`src/rtl/immu_itlb_refill.sv`:
```
// Instruction-side TLB miss service: queries the UTLB on an IMMU miss, refills one shadow-ITLB
// entry round-robin on a hit and replays the fetch, or raises the ITLB-miss exception.
module immu_itlb_refill #(
  parameter int ITLB_ENTRIES = 4,
  parameter int IDX_W        = 2,
  parameter int TIMEOUT      = 15
) (
  input  logic             clk,
  input  logic             rst,
  input  logic             Miss,
  input  logic [31:0]      EA,
  input  logic             MSR_IS,
  input  logic [7:0]       PID0,
  input  logic [7:0]       PID1,
  input  logic [7:0]       PID2,
  input  logic             flush,
  output logic             utlb_req,
  output logic [19:0]      utlb_epn,
  output logic             utlb_as,
  input  logic             utlb_ack,
  input  logic             utlb_hit,
  input  logic [7:0]       utlb_tid,
  input  logic [19:0]      utlb_rpn,
  input  logic [5:0]       utlb_permis,
  output logic             itlb_we,
  output logic [IDX_W-1:0] itlb_idx,
  output logic [55:0]      itlb_wdata,
  output logic             fetch_stall,
  output logic             replay,
  output logic             itlb_miss_exc,
  output logic [31:0]      exc_ea
);

  localparam logic [7:0] TIMEOUT_CNT = 8'(TIMEOUT);

  typedef enum logic [2:0] {
    S_IDLE,
    S_REQ,
    S_WAIT,
    S_FILL,
    S_DONE,
    S_EXC
  } state_t;

  state_t           state_reg, state_next;
  logic [31:0]      ea_reg;
  logic             as_reg;
  logic [23:0]      pid_reg;
  logic [7:0]       tid_reg;
  logic [19:0]      rpn_reg;
  logic [5:0]       permis_reg;
  logic [IDX_W-1:0] victim_reg;
  logic [7:0]       cnt_reg;
  logic [31:0]      exc_ea_reg;
  logic             take_resp;

  always_comb begin
    state_next    = state_reg;
    fetch_stall   = 1'b0;
    utlb_req      = 1'b0;
    itlb_we       = 1'b0;
    replay        = 1'b0;
    itlb_miss_exc = 1'b0;
    take_resp     = 1'b0;
    case (state_reg)
      S_IDLE: begin
        // Stall in the miss cycle itself; gated by rst so reset really forces all outputs low.
        if (rst && Miss && !flush) begin
          fetch_stall = 1'b1;
          state_next  = S_REQ;
        end
      end
      S_REQ, S_WAIT: begin
        utlb_req    = 1'b1;
        fetch_stall = 1'b1;
        if (flush) begin
          state_next = S_IDLE;
        end else if (utlb_ack) begin
          take_resp  = 1'b1;
          state_next = utlb_hit ? S_FILL : S_EXC;
        end else if (state_reg == S_REQ) begin
          state_next = S_WAIT;
        end else if (cnt_reg + 8'd1 == TIMEOUT_CNT) begin
          state_next = S_EXC;
        end
      end
      S_FILL: begin
        fetch_stall = 1'b1;
        if (flush) begin
          state_next = S_IDLE;
        end else begin
          itlb_we    = 1'b1;
          state_next = S_DONE;
        end
      end
      S_DONE: begin
        replay     = 1'b1;
        state_next = S_IDLE;
      end
      S_EXC: begin
        fetch_stall   = 1'b1;
        itlb_miss_exc = 1'b1;
        state_next    = S_IDLE;
      end
      default: state_next = S_IDLE;
    endcase
  end

  always_ff @(posedge clk or negedge rst) begin
    if (!rst) begin
      state_reg  <= S_IDLE;
      ea_reg     <= '0;
      as_reg     <= 1'b0;
      pid_reg    <= '0;
      tid_reg    <= '0;
      rpn_reg    <= '0;
      permis_reg <= '0;
      victim_reg <= '0;
      cnt_reg    <= '0;
      exc_ea_reg <= '0;
    end else begin
      state_reg <= state_next;
      if (state_reg == S_IDLE && state_next == S_REQ) begin
        ea_reg  <= EA;
        as_reg  <= MSR_IS;
        pid_reg <= {PID2, PID1, PID0};
      end
      if (take_resp) begin
        tid_reg    <= utlb_tid;
        rpn_reg    <= utlb_rpn;
        permis_reg <= utlb_permis;
      end
      // Power-of-two entry count: natural overflow gives the wrap to entry 0.
      if (itlb_we) victim_reg <= victim_reg + 1'b1;
      if (state_reg == S_WAIT && state_next == S_WAIT) cnt_reg <= cnt_reg + 8'd1;
      else cnt_reg <= '0;
      if (state_next == S_EXC && state_reg != S_EXC) exc_ea_reg <= ea_reg;
    end
  end

  assign utlb_epn   = ea_reg[31:12];
  assign utlb_as    = as_reg;
  assign itlb_idx   = victim_reg;
  assign itlb_wdata = itlb_we ? {1'b1, as_reg, tid_reg, ea_reg[31:12], rpn_reg, permis_reg} : 56'd0;
  assign exc_ea     = exc_ea_reg;

endmodule
```
`config.mk`:
```
export PLATFORM = ihp-sg13g2
export DESIGN_NAME = immu_itlb_refill
export DESIGN_NICKNAME = d
export VERILOG_FILES = /design/src/rtl/immu_itlb_refill.sv
export SDC_FILE = /design/constraint.sdc
export NUM_CORES = 1
export LEC_CHECK = 0
export BUFFER_PORTS_ARGS = -buffer_cell sg13g2_buf_2
export CORE_ASPECT_RATIO = 1.4
export CORE_MARGIN = 25
export CORE_UTILIZATION = 45
export DETAILED_ROUTE_END_ITERATION = 10
export PLACE_DENSITY = 0.76
export SLEW_MARGIN = 20
export SYNTH_ARGS = -nofsm -noshare
export SYNTH_HDL_FRONTEND = slang
export SYNTH_SLANG_ARGS = --single-unit
```
`constraint.sdc`:
```
create_clock -name clk -period 0.95 [get_ports clk]
set_input_delay 0.1425 -clock clk [delete_from_list [all_inputs] [get_ports clk]]
set_output_delay 0.1425 -clock clk [all_outputs]
set_load 0.05 [all_outputs]
```
# After elaboration in Yosys (flattened, before gate mapping)
# Index checks and enable logic that the tools add are counted.
op_classes:
  addsub: 2
  n_eq_ne: 10
  mux: 20
  reduce_logical: 9
op_table:
  columns: ["cell", "n"]
  rows:
  - ["two-way mux 56 bit", 1]
  - ["two-way mux 3 bit", 7]
  - ["== test 3 x 2 -> 1 bit, second input constant", 3]
  - ["== test 3 bit, second input constant", 3]
  - ["two-way mux 1 bit", 9]
  - ["case mux 3 bit (3 select lines)", 1]
  - ["adder 8 x 1 -> 8 bit, second input constant", 1]
  - ["== test 8 x 4 -> 1 bit, second input constant", 1]
  - ["two-way mux 8 bit", 1]
  - ["== test 3 x 1 -> 1 bit, second input constant", 2]
  - ["logical AND 1 bit", 5]
  - ["OR reduction 4 bit", 1]
  - ["zero test 3 bit", 1]
  - ["inequality test 3 bit, second input constant", 1]
  - ["adder 2 x 1 -> 2 bit, second input constant", 1]
  - ["case mux 1 bit (2 select lines)", 1]
  - ["OR reduction 2 bit", 1]
  - ["zero test 1 bit", 1]
totals:
  register_bits: 112
  out_inout_bits: 116
  elab_cells: 50

# Depth between registers and ports, before layout
# Gate-level depths: netlist of run 1.
depth:
  ltp_word: 10
  ltp_mapped: 7
  ltp_nobuf: 4

# Worst setup path after synthesis of run 1
# OpenSTA, ideal clock, no wires.
synth_path:
  path_type: "flip-flop to output port"
  startpoint: "register state_reg[1]"
  endpoint: "output itlb_wdata[46]"
  arrival_ns: 1.059
  required_ns: 0.808
  setup_slack_ns: -0.252
  path_stages_with_launch: 7
  path_buffers: 3
  cell_sequence: "dfrbpq_1 > buf_8 > nand2b_1 > nor3_1 > buf_2 > buf_1 > and2_1"
synth_via:
  elab_chain_cells: 3
synth_rtl:
  columns: ["element", "line", "rtl"]
  rows:
  - ["from (decl)", "45", "state_t state_reg, state_next;"]
  - ["from (signal assigned)", "122", "state_reg <= state_next;"]
  - ["== test 3 x 2 -> 1 bit", "65", "case (state_reg)"]
  - ["two-way mux 1 bit", "65", null]
  - ["via itlb_we", "25", "output logic itlb_we,"]
  - ["two-way mux 56 bit", "144", "assign itlb_wdata = itlb_we ? {1'b1, as_reg, tid_reg, ea_reg[31:12], rpn_reg, permis_reg} : 56'd0;"]
  - ["to (decl)", "27", "output logic [55:0] itlb_wdata,"]
# The timed path passes the listed nets, and every way through them passes these cells.

# Worst setup path after layout of run 1
layout_path:
  startpoint: "register state_reg[2]"
  endpoint: "register tid_reg[3]"
layout_via:
  elab_chain_cells: 3
  word_cells_on_any_way: 4
  classes_between: "2 x eq/ne; 1 x mux; 1 x reduce/logical"
layout_rtl:
  columns: ["element", "line", "rtl"]
  rows:
  - ["== test 3 x 1 -> 1 bit or == test 3 x 2 -> 1 bit (tied branches)", "65", null]
  - ["OR reduction 2 bit (*)", "65", null]
  - ["two-way mux 1 bit (*)", "65", null]
  - ["to (signal assigned)", "129", "tid_reg <= utlb_tid;"]
  - ["to (decl)", "49", "logic [7:0] tid_reg;"]
# Every way passes the cells marked *; elsewhere a longest branch is shown, timed or not.
# A chain may end at the register's enable or synchronous reset.

==> results.md, run 1 <==
- Yosys top cell by area: dfrbpq_1
- Wl on Metal2: 17900 um
- Final WL: 30500 um
- Power per cell area: just under 900 mW/mm2
- Cells along the critical path: buf_1 > or2_1 > buf_2 > buf_1 > or3_1 > buf_2 > buf_8 > buf_16 > mux2_2
- First-pass GRT wire length: 42700 um
- Tap Count: 0
- Synthesized cell area: 0.0104 mm2
- Die width: 179 um
- Count leader, synth: dfrbpq_1
- Remaining DRCs: 0
- Max Freq: 0.745 GHz
- Via Count: 5708
- Vias in the first global route: about 5400
- Worst slew pin tran: 0.227 ns
- Vias per cell: 6.35
- Mapped Nets: 659
- IO Pins: 213
- Clk Latency, worst-skew pair: approximately 0.3 ns
- Reg2reg path depth: 9
- Final Util: 0.719
- Area of the multi-input gates: between 0.004 and 0.005 mm2
- Area contributors post-synth: dfrbpq_1, mux2_1, and2_1
- Worst slew margin: 0.909
- Hold Violations, Final: 0
- Tot GR Track Use: 0.0952
- Yosys Warn Count: 1
- Failing checks: max-fanout violations, negative setup slack
- Htree depth: 4
- Num CTS Buffers: 17
- R2R Path End: tid_reg[3]$_DFFE_PN0P_
- Setup violators final: approximately 170
- Die H: 230 um
- Antenna Cells: 0
- Starting Density: 0.458
- Final worst-path cycle share: 1.41
- Final nets: 984
- Max Cap Violations: 0
- CP required: 1.13 ns
- Metal4 wire length: 1670 um
- Synth Flop Type: dfrbpq_1
- WP data arrival: about 1.5 ns
- Iter 0 DRT Violations: roughly 450
- Final worst setup slack: -0.393 ns
- Max-fanout violation count: 1
- FF+latch area: 0.00549 mm2
- Rows: 47
- Dpl hpwl: 21300 um
- #FFs+latches synth: 112
- Routed Antenna Nets: 0
- Metal3 routed WL: 11000 um
- Setup WS pre-CTS: -0.230 ns
- Clock skew: 0.00985 ns
- Synth cell count leaders: dfrbpq_1, and2_1, nand4_1
- Min cycle time layout: 1.34 ns
- First-pass DRT Iterations: 4
- Finished Cell Area: 0.0164 mm2
- Reg2Reg Launch Point: state_reg[2]$_DFF_PN0_
- Fillers: ~890
- Total grt overflow: 0
- Seq/Total Area, Yosys: 0.526
- Gate Count Post-Synth: roughly 560
- Wirelength per Cell: 34.0 um
- R2r setup slk: -0.39 ns
- Clock transition at the registers of the reported paths: 0.03 ns
- Top-area cell type share of the netlist area: 0.526
- Setup CP Type: flip-flop to flip-flop
- Port bufs: 188
- CP endpoint kind: flip-flop
- Worst IR Drop VDD: 13.7 mV
- Hold path start: EA[15]
- WHS: around 0.03 ns
- Buffers & Inverters on Critical Path: 6
- Share of layout cells above drive strength 1: 0.443
- Hold Path Class: input pin to flip-flop
- Die ar.: 0.0411 mm2
- Final Max Slew Viols: 0
- Initial antenna violation count: 0
- Hold depth: 2
- Hold EP: ea_reg[15]$_DFFE_PN0P_
- Family with the most delay on the worst path: buffers and inverters
- Yosys cell types: 27
- Final GP Congestion: ~0.57
- Synth-to-Final Area Change: 57.0%
- Clock root cell: buf_8
- Leakage: 616 nW
- Core area: between 0.02 and 0.025 mm2
- Status: finished with violations
- Setup TNS Final: -53.74 ns
- Slowest-stage cell, CP: or3_1
- Post-DP Area: 0.0130 mm2
- Largest net degree at the start of global routing: 17
- Startpoint types: flip-flop
- Crit-path max FO: 8
- Sink Count: ~110
- CTS tree: built
- CTS Buffer Depth: 2
- CP peak stage delay: 0.20 ns
- Mean Syn Cell Area: approximately 19 um2
- RSZ-0062 raised after global routing: true
routing by layer:
layer	global-route usage	up-vias	part of all wire
Metal1	-	2698	-
Metal3	0.120	250	0.36
Metal2	0.276	2760	0.59
Metal4	0.00333	0	0.055
Metal5	0	-	0
cell usage in the layout (no fill, tap or decap), types with 2 or more instances in the layout:
cell type and n:
nand4_1 67, nor3_2 3, dlygate4sd3_1 26, dfrbpq_2 3, and2_2 55, mux2_2 5, nor2_2 12, nand3_1 37
o21ai_1 34, buf_8 106, buf_16 32, and2_1 33, dfrbpq_1 109, nand2_1 31, inv_1 2, mux2_1 62
and4_1 2, buf_1 79, buf_2 156, nand2b_2 2, buf_4 13, xnor2_1 4, nand2_2 5, nor2_1 3
xor2_1 6
per-stage QoR:
step	power, mW	std cells
finish	14.5	899
CTS	14.3	866
floorplan	9.29	562
detailed placement	10.0	804
global route	14.9	899
global placement	9.93	804
how the worst max path moves through the flow:
stage          depth (start not counted)                     end              startpoint  slack, ns
3_5_place_dp                           6          itlb_wdata[30]  state_reg[1]$_DFF_PN0_      -0.23
3_3_place_gp                           8  exc_ea[10]$_DFFE_PN0P_                   flush      -0.18
2_1_floorplan                          6          itlb_wdata[54]  state_reg[1]$_DFF_PN0_      -0.05
5_1_grt                                6           itlb_wdata[0]  state_reg[2]$_DFF_PN0_      -0.48
6_report                               9  tid_reg[3]$_DFFE_PN0P_  state_reg[2]$_DFF_PN0_      -0.39
4_1_cts                                6          itlb_wdata[23]  state_reg[2]$_DFF_PN0_      -0.40
where the power goes:
| part | total, mW | switching [mW] | internal (mW) |
|---|---|---|---|
| combinational | 2.36 | 1.17 | 1.19 |
| clock | 4.10 | 1.41 | 2.69 |
| sequential | 8.02 | 0.529 | 7.49 |
cell type report:
class / count / share of cell area
clock buffers: 31 / 0.0520
repair buffers: 381 / 0.348
multi-input cells: 371 / 0.263
flip-flops and latches: 112 / 0.335
inverters: 4 / 0.00177
kinds of logic after synthesis:
logic type                after synthesis  share of synthesized area
buffers and inverters                  79                     0.0788
and+or+nand+nor                       257                      0.231
DFF                                   112                      0.526
AOI/OAI and AO/OA                      37                     0.0325
muxes                                  67                      0.117
xor gates and xnor gates               10                     0.0139
repair_timing:
item / 4_1_cts / 5_1_grt
hold buffers: 0 / 26
setup buffers: 31 / 9
gates resized for setup: 199 / 33
endpoints found under the setup margin: 173 / 173
pin swaps: 60 / 26
endpoints found under the hold margin: 0 / 26
Power figures use the tool's default switching activity.
==> run 2, diff against run 1 <==
--- a/config.mk
+++ b/config.mk
@@ -8,9 +8,10 @@
 export BUFFER_PORTS_ARGS = -buffer_cell sg13g2_buf_2
 export CORE_ASPECT_RATIO = 1.4
 export CORE_MARGIN = 25
-export CORE_UTILIZATION = 45
+export CORE_UTILIZATION = 25
 export DETAILED_ROUTE_END_ITERATION = 10
-export PLACE_DENSITY = 0.76
+export HOLD_SLACK_MARGIN = 0.1
+export PLACE_DENSITY = 0.46
 export SLEW_MARGIN = 20
 export SYNTH_ARGS = -nofsm -noshare
 export SYNTH_HDL_FRONTEND = slang
==> run 2 against run 1 <==
Compared with the run above: the flow still finishes with violations (max-fanout violations, negative setup slack); die area grew 58%; combinational power grew 11%; flip-flop and latch count is the same; first-iteration DRC count shrank 39%; global-route usage shrank 3.3 points; sequential power is essentially flat; cell count grew 6.1%; utilization shrank 28 points; largest power group unchanged; critical endpoint is now fetch_stall; highest routed layer unchanged; non-clock buffer count grew 55; via count shrank 5.9%; hold slack gained 0.19 ns; critical path depth shrank 1.
==> results.md, run 2 (synthesis gave the netlist of run 1 again) <==
- FF+latch area: 0.00550 mm2 (+0.23%)
- Routed Antenna Nets: 0 (unchanged)
- Max-fanout violation count: 1 (unchanged)
- Wirelength per Cell: 32.1 um (-5.4%)
- Worst slew margin: 0.896 (-0.0133)
- Vias per cell: 5.63 (-11%)
- Max Freq: 0.724 GHz (-2.8%)
- Setup TNS Final: -57.24 ns (-3.49 ns)
- Core area: 0.0409 mm2 (+80%)
- Startpoint types: flip-flop
- WP data arrival: 1.24 ns (-0.28 ns)
- Fillers: 2376 (+170%)
- Hold Violations, Final: 0 (unchanged)
- Wl on Metal2: 18100 um (+1.2%)
- CTS Buffer Depth: 2 (unchanged)
- Worst slew pin tran: 0.260 ns (+0.0333 ns)
- RSZ-0062 raised after global routing: true
- Final worst setup slack: -0.431 ns (-0.0381 ns)
- Leakage: 1660 nW (+170%)
- Dpl hpwl: 22800 um (+7.0%)
- Initial antenna violation count: 0 (unchanged)
- Setup violators final: 173 (unchanged)
- Clk Latency, worst-skew pair: 0.32 ns (+0.02 ns)
- CTS tree: built
- Metal4 wire length: 624 um (-63%)
- CP peak stage delay: 0.18 ns (-0.02 ns)
- Tap Count: 0 (unchanged)
- Iter 0 DRT Violations: 275 (-39%)
- Clock skew: 0.0266 ns (+0.0167 ns)
- WHS: 0.219 ns (+0.189 ns)
- IO Pins: 213 (unchanged)
- Synth-to-Final Area Change: 72.4%
- Status: finished with violations
- Final Max Slew Viols: 0 (unchanged)
- Die width: 223 um (+25%)
- Share of layout cells above drive strength 1: 0.458 (+0.0154)
- Placed cells: 816 (+1.5%)
- Cells along the critical path: buf_1 > buf_2 > or2_2 > nor4_2 > buf_2 > inv_4 > nand3_1 > buf_8
- Rows: 63 (+34%)
- Sink Count: 112 (unchanged)
- Worst IR Drop VDD: 7.58 mV (-45%)
- Clock root cell: buf_8
- CP endpoint kind: output pin
- Power per cell area: 819 mW/mm2 (-7.4%)
- Slowest-stage cell, CP: dfrbpq_2
- Vias in the first global route: 5582 (+3.6%)
- Die ar.: 0.0649 mm2 (+58%)
- Clock transition at the registers of the reported paths: 0.03 ns (about the same)
- Total grt overflow: 0 (unchanged)
- Commonest non-fill, non-tap cell in the layout: buf_2
- Final GP Congestion: 0.513 (-10%)
- Via Count: 5370 (-5.9%)
- Remaining DRCs: 0 (unchanged)
- Final WL: 30700 um (+0.37%)
- Max Cap Violations: 0 (unchanged)
- Largest net degree at the start of global routing: 17 (unchanged)
- Setup WS pre-CTS: -0.226 ns (+0.00402 ns)
- CP dominant cell by count: buf_2
- Area of the multi-input gates: 0.00436 mm2 (+1.3%)
- Tot GR Track Use: 0.0621 (-0.0331)
- Port bufs: 188 (unchanged)
- Final worst-path cycle share: 1.45 (+0.0402)
- First-pass GRT wire length: 43900 um (+2.8%)
- Htree depth: 4 (unchanged)
- Final Non-Filler Cells: 954 (+6.1%)
- Crit-path max FO: 2 (-6)
- Most frequent cells in the layout: buf_2, buf_8, dfrbpq_1, buf_1
- Die H: 292 um (+27%)
- Metal3 routed WL: 11900 um (+8.7%)
- Starting Density: 0.255 (-0.203)
- Antenna Cells: 0 (unchanged)
- First-pass DRT Iterations: 4 (unchanged)
- CP required: 0.81 ns (-0.32 ns)
- Hold Path Class: input pin to asynchronous set/reset pin
- Num CTS Buffers: 17 (unchanged)
- Failing checks: max-fanout violations, negative setup slack
- Final nets: 1039 (+5.6%)
- Min cycle time layout: 1.38 ns (+0.0381 ns)
- Setup CP Type: flip-flop to output pin
## run 2: path summary, 6_finish.rpt
check | from | end | slack, ns | cells after the start
hold / removal | rst | exc_ea[22]$_DFFE_PN0P_ | 0.22 | 2
setup reg to reg | state_reg[2]$_DFF_PN0_ | tid_reg[1]$_DFFE_PN0P_ | -0.40 | 10
min in group clk | utlb_hit | state_reg[1]$_DFF_PN0_ | 0.22 | 4
hold reg to reg | itlb_idx[1]$_DFFE_PN0P_ | itlb_idx[1]$_DFFE_PN0P_ | 0.28 | 1
setup / recovery | state_reg[2]$_DFF_PN0_ | fetch_stall | -0.43 | 8
max in group asynchronous | rst | cnt_reg[3]$_DFF_PN0_ | 0.19 | 4
## run 2: final cells by class
cell class,instances,area share
multi-input combinational,371,0.242
sequential,112,0.306
timing repair buffer,436,0.402
clock buffer,31,0.0473
inverter,4,0.00222
## run 2: routing by layer
| layer | up-vias | global-route usage | share of wire |
|---|---|---|---|
| Metal1 | 2803 | - | - |
| Metal2 | 2477 | 0.168 | 0.59 |
| Metal3 | 90 | 0.0880 | 0.39 |
| Metal4 | 0 | 0.000402 | 0.020 |
| Metal5 | - | 0 | 0 |
## run 2: repair_timing
| item | 4_1_cts | 5_1_grt |
|---|---|---|
| setup endpoints to repair | 172 | 186 |
| setup buffers | 27 | 22 |
| resized for setup | 230 | 78 |
| pin swaps | 23 | 23 |
| hold buffers | 67 | 0 |
| endpoints found under the hold margin | 67 | 0 |
## run 2: stage by stage
step            util  power [mW]  area [um2]
6_report       0.439        14.7       18000
5_1_grt        0.439        15.3       18000
3_3_place_gp   0.324        10.1       13300
2_1_floorplan      -        9.29       10900
4_1_cts        0.420        14.6       17200
3_5_place_dp   0.324        10.1       13300
## run 2: power breakdown
group / internal (mW) / switching (mW)
registers: 7.51 / 0.508
clock network: 2.69 / 1.41
logic: 1.46 / 1.15
## run 2: worst max-delay path: cells and delay by family, from the launching register on
family        cells  cell delay, ns
simple gates      3            0.33
buf+inv           5            0.42
flops             1            0.18
==> run 3, diff against run 2 <==
==> constraint.sdc (replaced) <==
create_clock -name clk -period 0.95 [get_ports clk]
set_input_delay 0 -clock clk [delete_from_list [all_inputs] [get_ports clk]]
set_output_delay 0 -clock clk [all_outputs]
set_load 0.05 [all_outputs]
==> run 3 against run 2 <==
Compared with the run above: the run still ends with max-fanout violations, negative setup slack unresolved; cell count shrank 1.2%; power down 0.50%; cell area down 1.8%; setup slack better by 0.077 ns; wire length rose by 0.53%; critical endpoint is now exc_ea[16]$_DFFE_PN0P_.
==> results.md, run 3 (synthesis gave the netlist of run 1 again) <==
- Setup WS pre-CTS: -0.134 ns (+0.0926 ns)
- Clock skew: 0.00859 ns (-0.0180 ns)
- Setup TNS Final: -46.58 ns (+10.66 ns)
- Setup CP Type: flip-flop to flip-flop
- Htree depth: 4 (unchanged)
- Tot GR Track Use: 0.0622 (+0.000119)
- Core area: 0.0409 mm2 (unchanged)
- Initial antenna violation count: 0 (unchanged)
- Metal2 GRT Util: 0.164 (-0.00395)
- Routed Antenna Nets: 0 (unchanged)
- Failing checks: max-fanout violations, negative setup slack
- Max Freq: 0.767 GHz (+5.9%)
- Tap Count: 0 (unchanged)
- Final Max Slew Viols: 0 (unchanged)
- Final Util: 0.432 (-0.00780)
- Num CTS Buffers: 17 (unchanged)
- First-pass GRT wire length: 44100 um (+0.39%)
- Port bufs: 188 (unchanged)
- Iter 0 DRT Violations: 264 (-4.0%)
- Hold Path Class: input pin to flip-flop
- Pwr Total: 14.7 mW (-0.50%)
- Synth-to-Final Area Change: 69.3%
- Worst IR Drop VDD: 8.08 mV (+6.6%)
- Clock root cell: buf_8
- Cells along the critical path: buf_1 > buf_2 > buf_1 > xnor2_1 > buf_1 > nor2_2 > buf_8 > buf_16 > buf_8 > nand4_1 > nand4_1
- WP data arrival: 1.48 ns (+0.24 ns)
- First-pass DRT Iterations: 6 (+2)
- Final worst-path cycle share: 1.37 (-0.0807)
- Routing usage on Metal4: 0 (-0.000402)
- Clk Latency, worst-skew pair: 0.30 ns (-0.02 ns)
- Min cycle time layout: 1.30 ns (-0.0767 ns)
- Startpoint types: flip-flop
- Rows: 63 (unchanged)
- Final nets: 1027 (-1.2%)
- CP peak stage delay: 0.19 ns (about the same)
- Largest net degree at the start of global routing: 17 (unchanged)
- Total grt overflow: 0 (unchanged)
- Die H: 292 um (unchanged)
- CTS Buffer Depth: 2 (unchanged)
- Worst slew pin tran: 0.267 ns (+0.00674 ns)
- RSZ-0062 raised after global routing: true
- Final worst setup slack: -0.354 ns (+0.0767 ns)
- CP dominant cell by count: buf_1
- Commonest non-fill, non-tap cell in the layout: buf_2
- Leakage: 1680 nW (+0.94%)
- Wirelength per Cell: 32.7 um (+1.7%)
- Most frequent cells in the layout: buf_2, dfrbpq_1, buf_8, buf_1, dlygate4sd3_1
- Via Count: 5288 (-1.5%)
- CP endpoint kind: flip-flop
- WHS: 0.104 ns (-0.114 ns)
- Vias per cell: 5.61 (-0.38%)
- Top Usage Layer GRT: Metal2
- CP required: 1.13 ns (+0.32 ns)
- Sink Count: 112 (unchanged)
- Status: finished with violations
- Die ar.: 0.0649 mm2 (unchanged)
- Setup violators final: 173 (unchanged)
- Worst slew margin: 0.893 (-0.00269)
- Share of layout cells above drive strength 1: 0.390 (-0.0678)
- Dpl hpwl: 22600 um (-0.70%)
- Crit-path max FO: 8 (+6)
- Remaining DRCs: 0 (unchanged)
- Antenna Cells: 0 (unchanged)
- CTS tree: built
- Hold Violations, Final: 0 (unchanged)
- Starting Density: 0.255 (unchanged)
- Metal3 GRT Util: 0.0919 (+0.00391)
- Slowest-stage cell, CP: dfrbpq_2
- Max-fanout violation count: 1 (unchanged)
- Vias in the first global route: 5647 (+1.2%)
- Max Cap Violations: 0 (unchanged)
- Final GP Congestion: 0.535 (+4.4%)
- IO Pins: 213 (unchanged)
- Clock transition at the registers of the reported paths: 0.03 ns (about the same)
- Final WL: 30800 um (+0.53%)
- Power per cell area: 830 mW/mm2 (+1.3%)
- Die width: 223 um (unchanged)
- Hold-fix buffers at CTS: 68 (+1.5%)
==> run 3: changes by cell type in the layout (fill, tap and decap cells not counted), sizes merged <==
cell	delta
buf	-12
dlygate4sd3	+1
==> run 3: repair_timing <==
action,CTS,global route
pin swaps,83,28
gates resized for setup,201,44
gates cloned,0,0
setup endpoints to repair,164,173
hold endpoints to repair,71,2
setup buffers,23,18
==> run 3: final timing paths <==
path | from | end | slack, ns | cells past startpoint
max reg2reg | state_reg[1]$_DFF_PN0_ | exc_ea[16]$_DFFE_PN0P_ | -0.35 | 11
min | flush | itlb_idx[0]$_DFFE_PN0P_ | 0.10 | 5
max in group asynchronous | rst | exc_ea[28]$_DFFE_PN0P_ | 0.35 | 4
max | state_reg[1]$_DFF_PN0_ | exc_ea[16]$_DFFE_PN0P_ | -0.35 | 11
min reg2reg | itlb_idx[1]$_DFFE_PN0P_ | itlb_idx[1]$_DFFE_PN0P_ | 0.28 | 1
min in group asynchronous | rst | ea_reg[10]$_DFFE_PN0P_ | 0.23 | 3
==> run 3: routing by layer <==
| layer | vias to the layer above | wire length, um |
|---|---|---|
| Metal1 | 2784 | - |
| Metal5 | - | 4 |
| Metal2 | 2403 | 17500 |
| Metal4 | 2 | 816 |
| Metal3 | 99 | 12500 |
==> run 3: layout make-up <==
class                           instances  area (um2)
Sequential cell                       112        5490
Timing Repair Buffer                  424        7030
Clock buffer                           32         858
Fill cell                            2347       23300
Inverter                                4        39.9
Multi-Input combinational cell        371        4240
==> run 3: where the power goes <==
group          switching (mW)  internal (mW)
clock                    1.46           2.70
combinational            1.16           1.38
sequential              0.466           7.49
total                    3.08           11.6
==> run 3: worst max-delay path: cells and delay by family (launching register included) <==
family	cells	cell delay (ns)
flops	1	0.19
simple gates	3	0.26
buf+inv	7	0.59
xor+xnor	1	0.14
==> run 3: through the flow <==
| stage | cell area, um2 | instances |
|---|---|---|
| after global placement | 13200 | 808 |
| final | 17700 | 943 |
| after global routing | 17700 | 943 |
| after CTS | 17200 | 930 |
| after floorplan | 10700 | 562 |
| after detailed placement | 13200 | 809 |
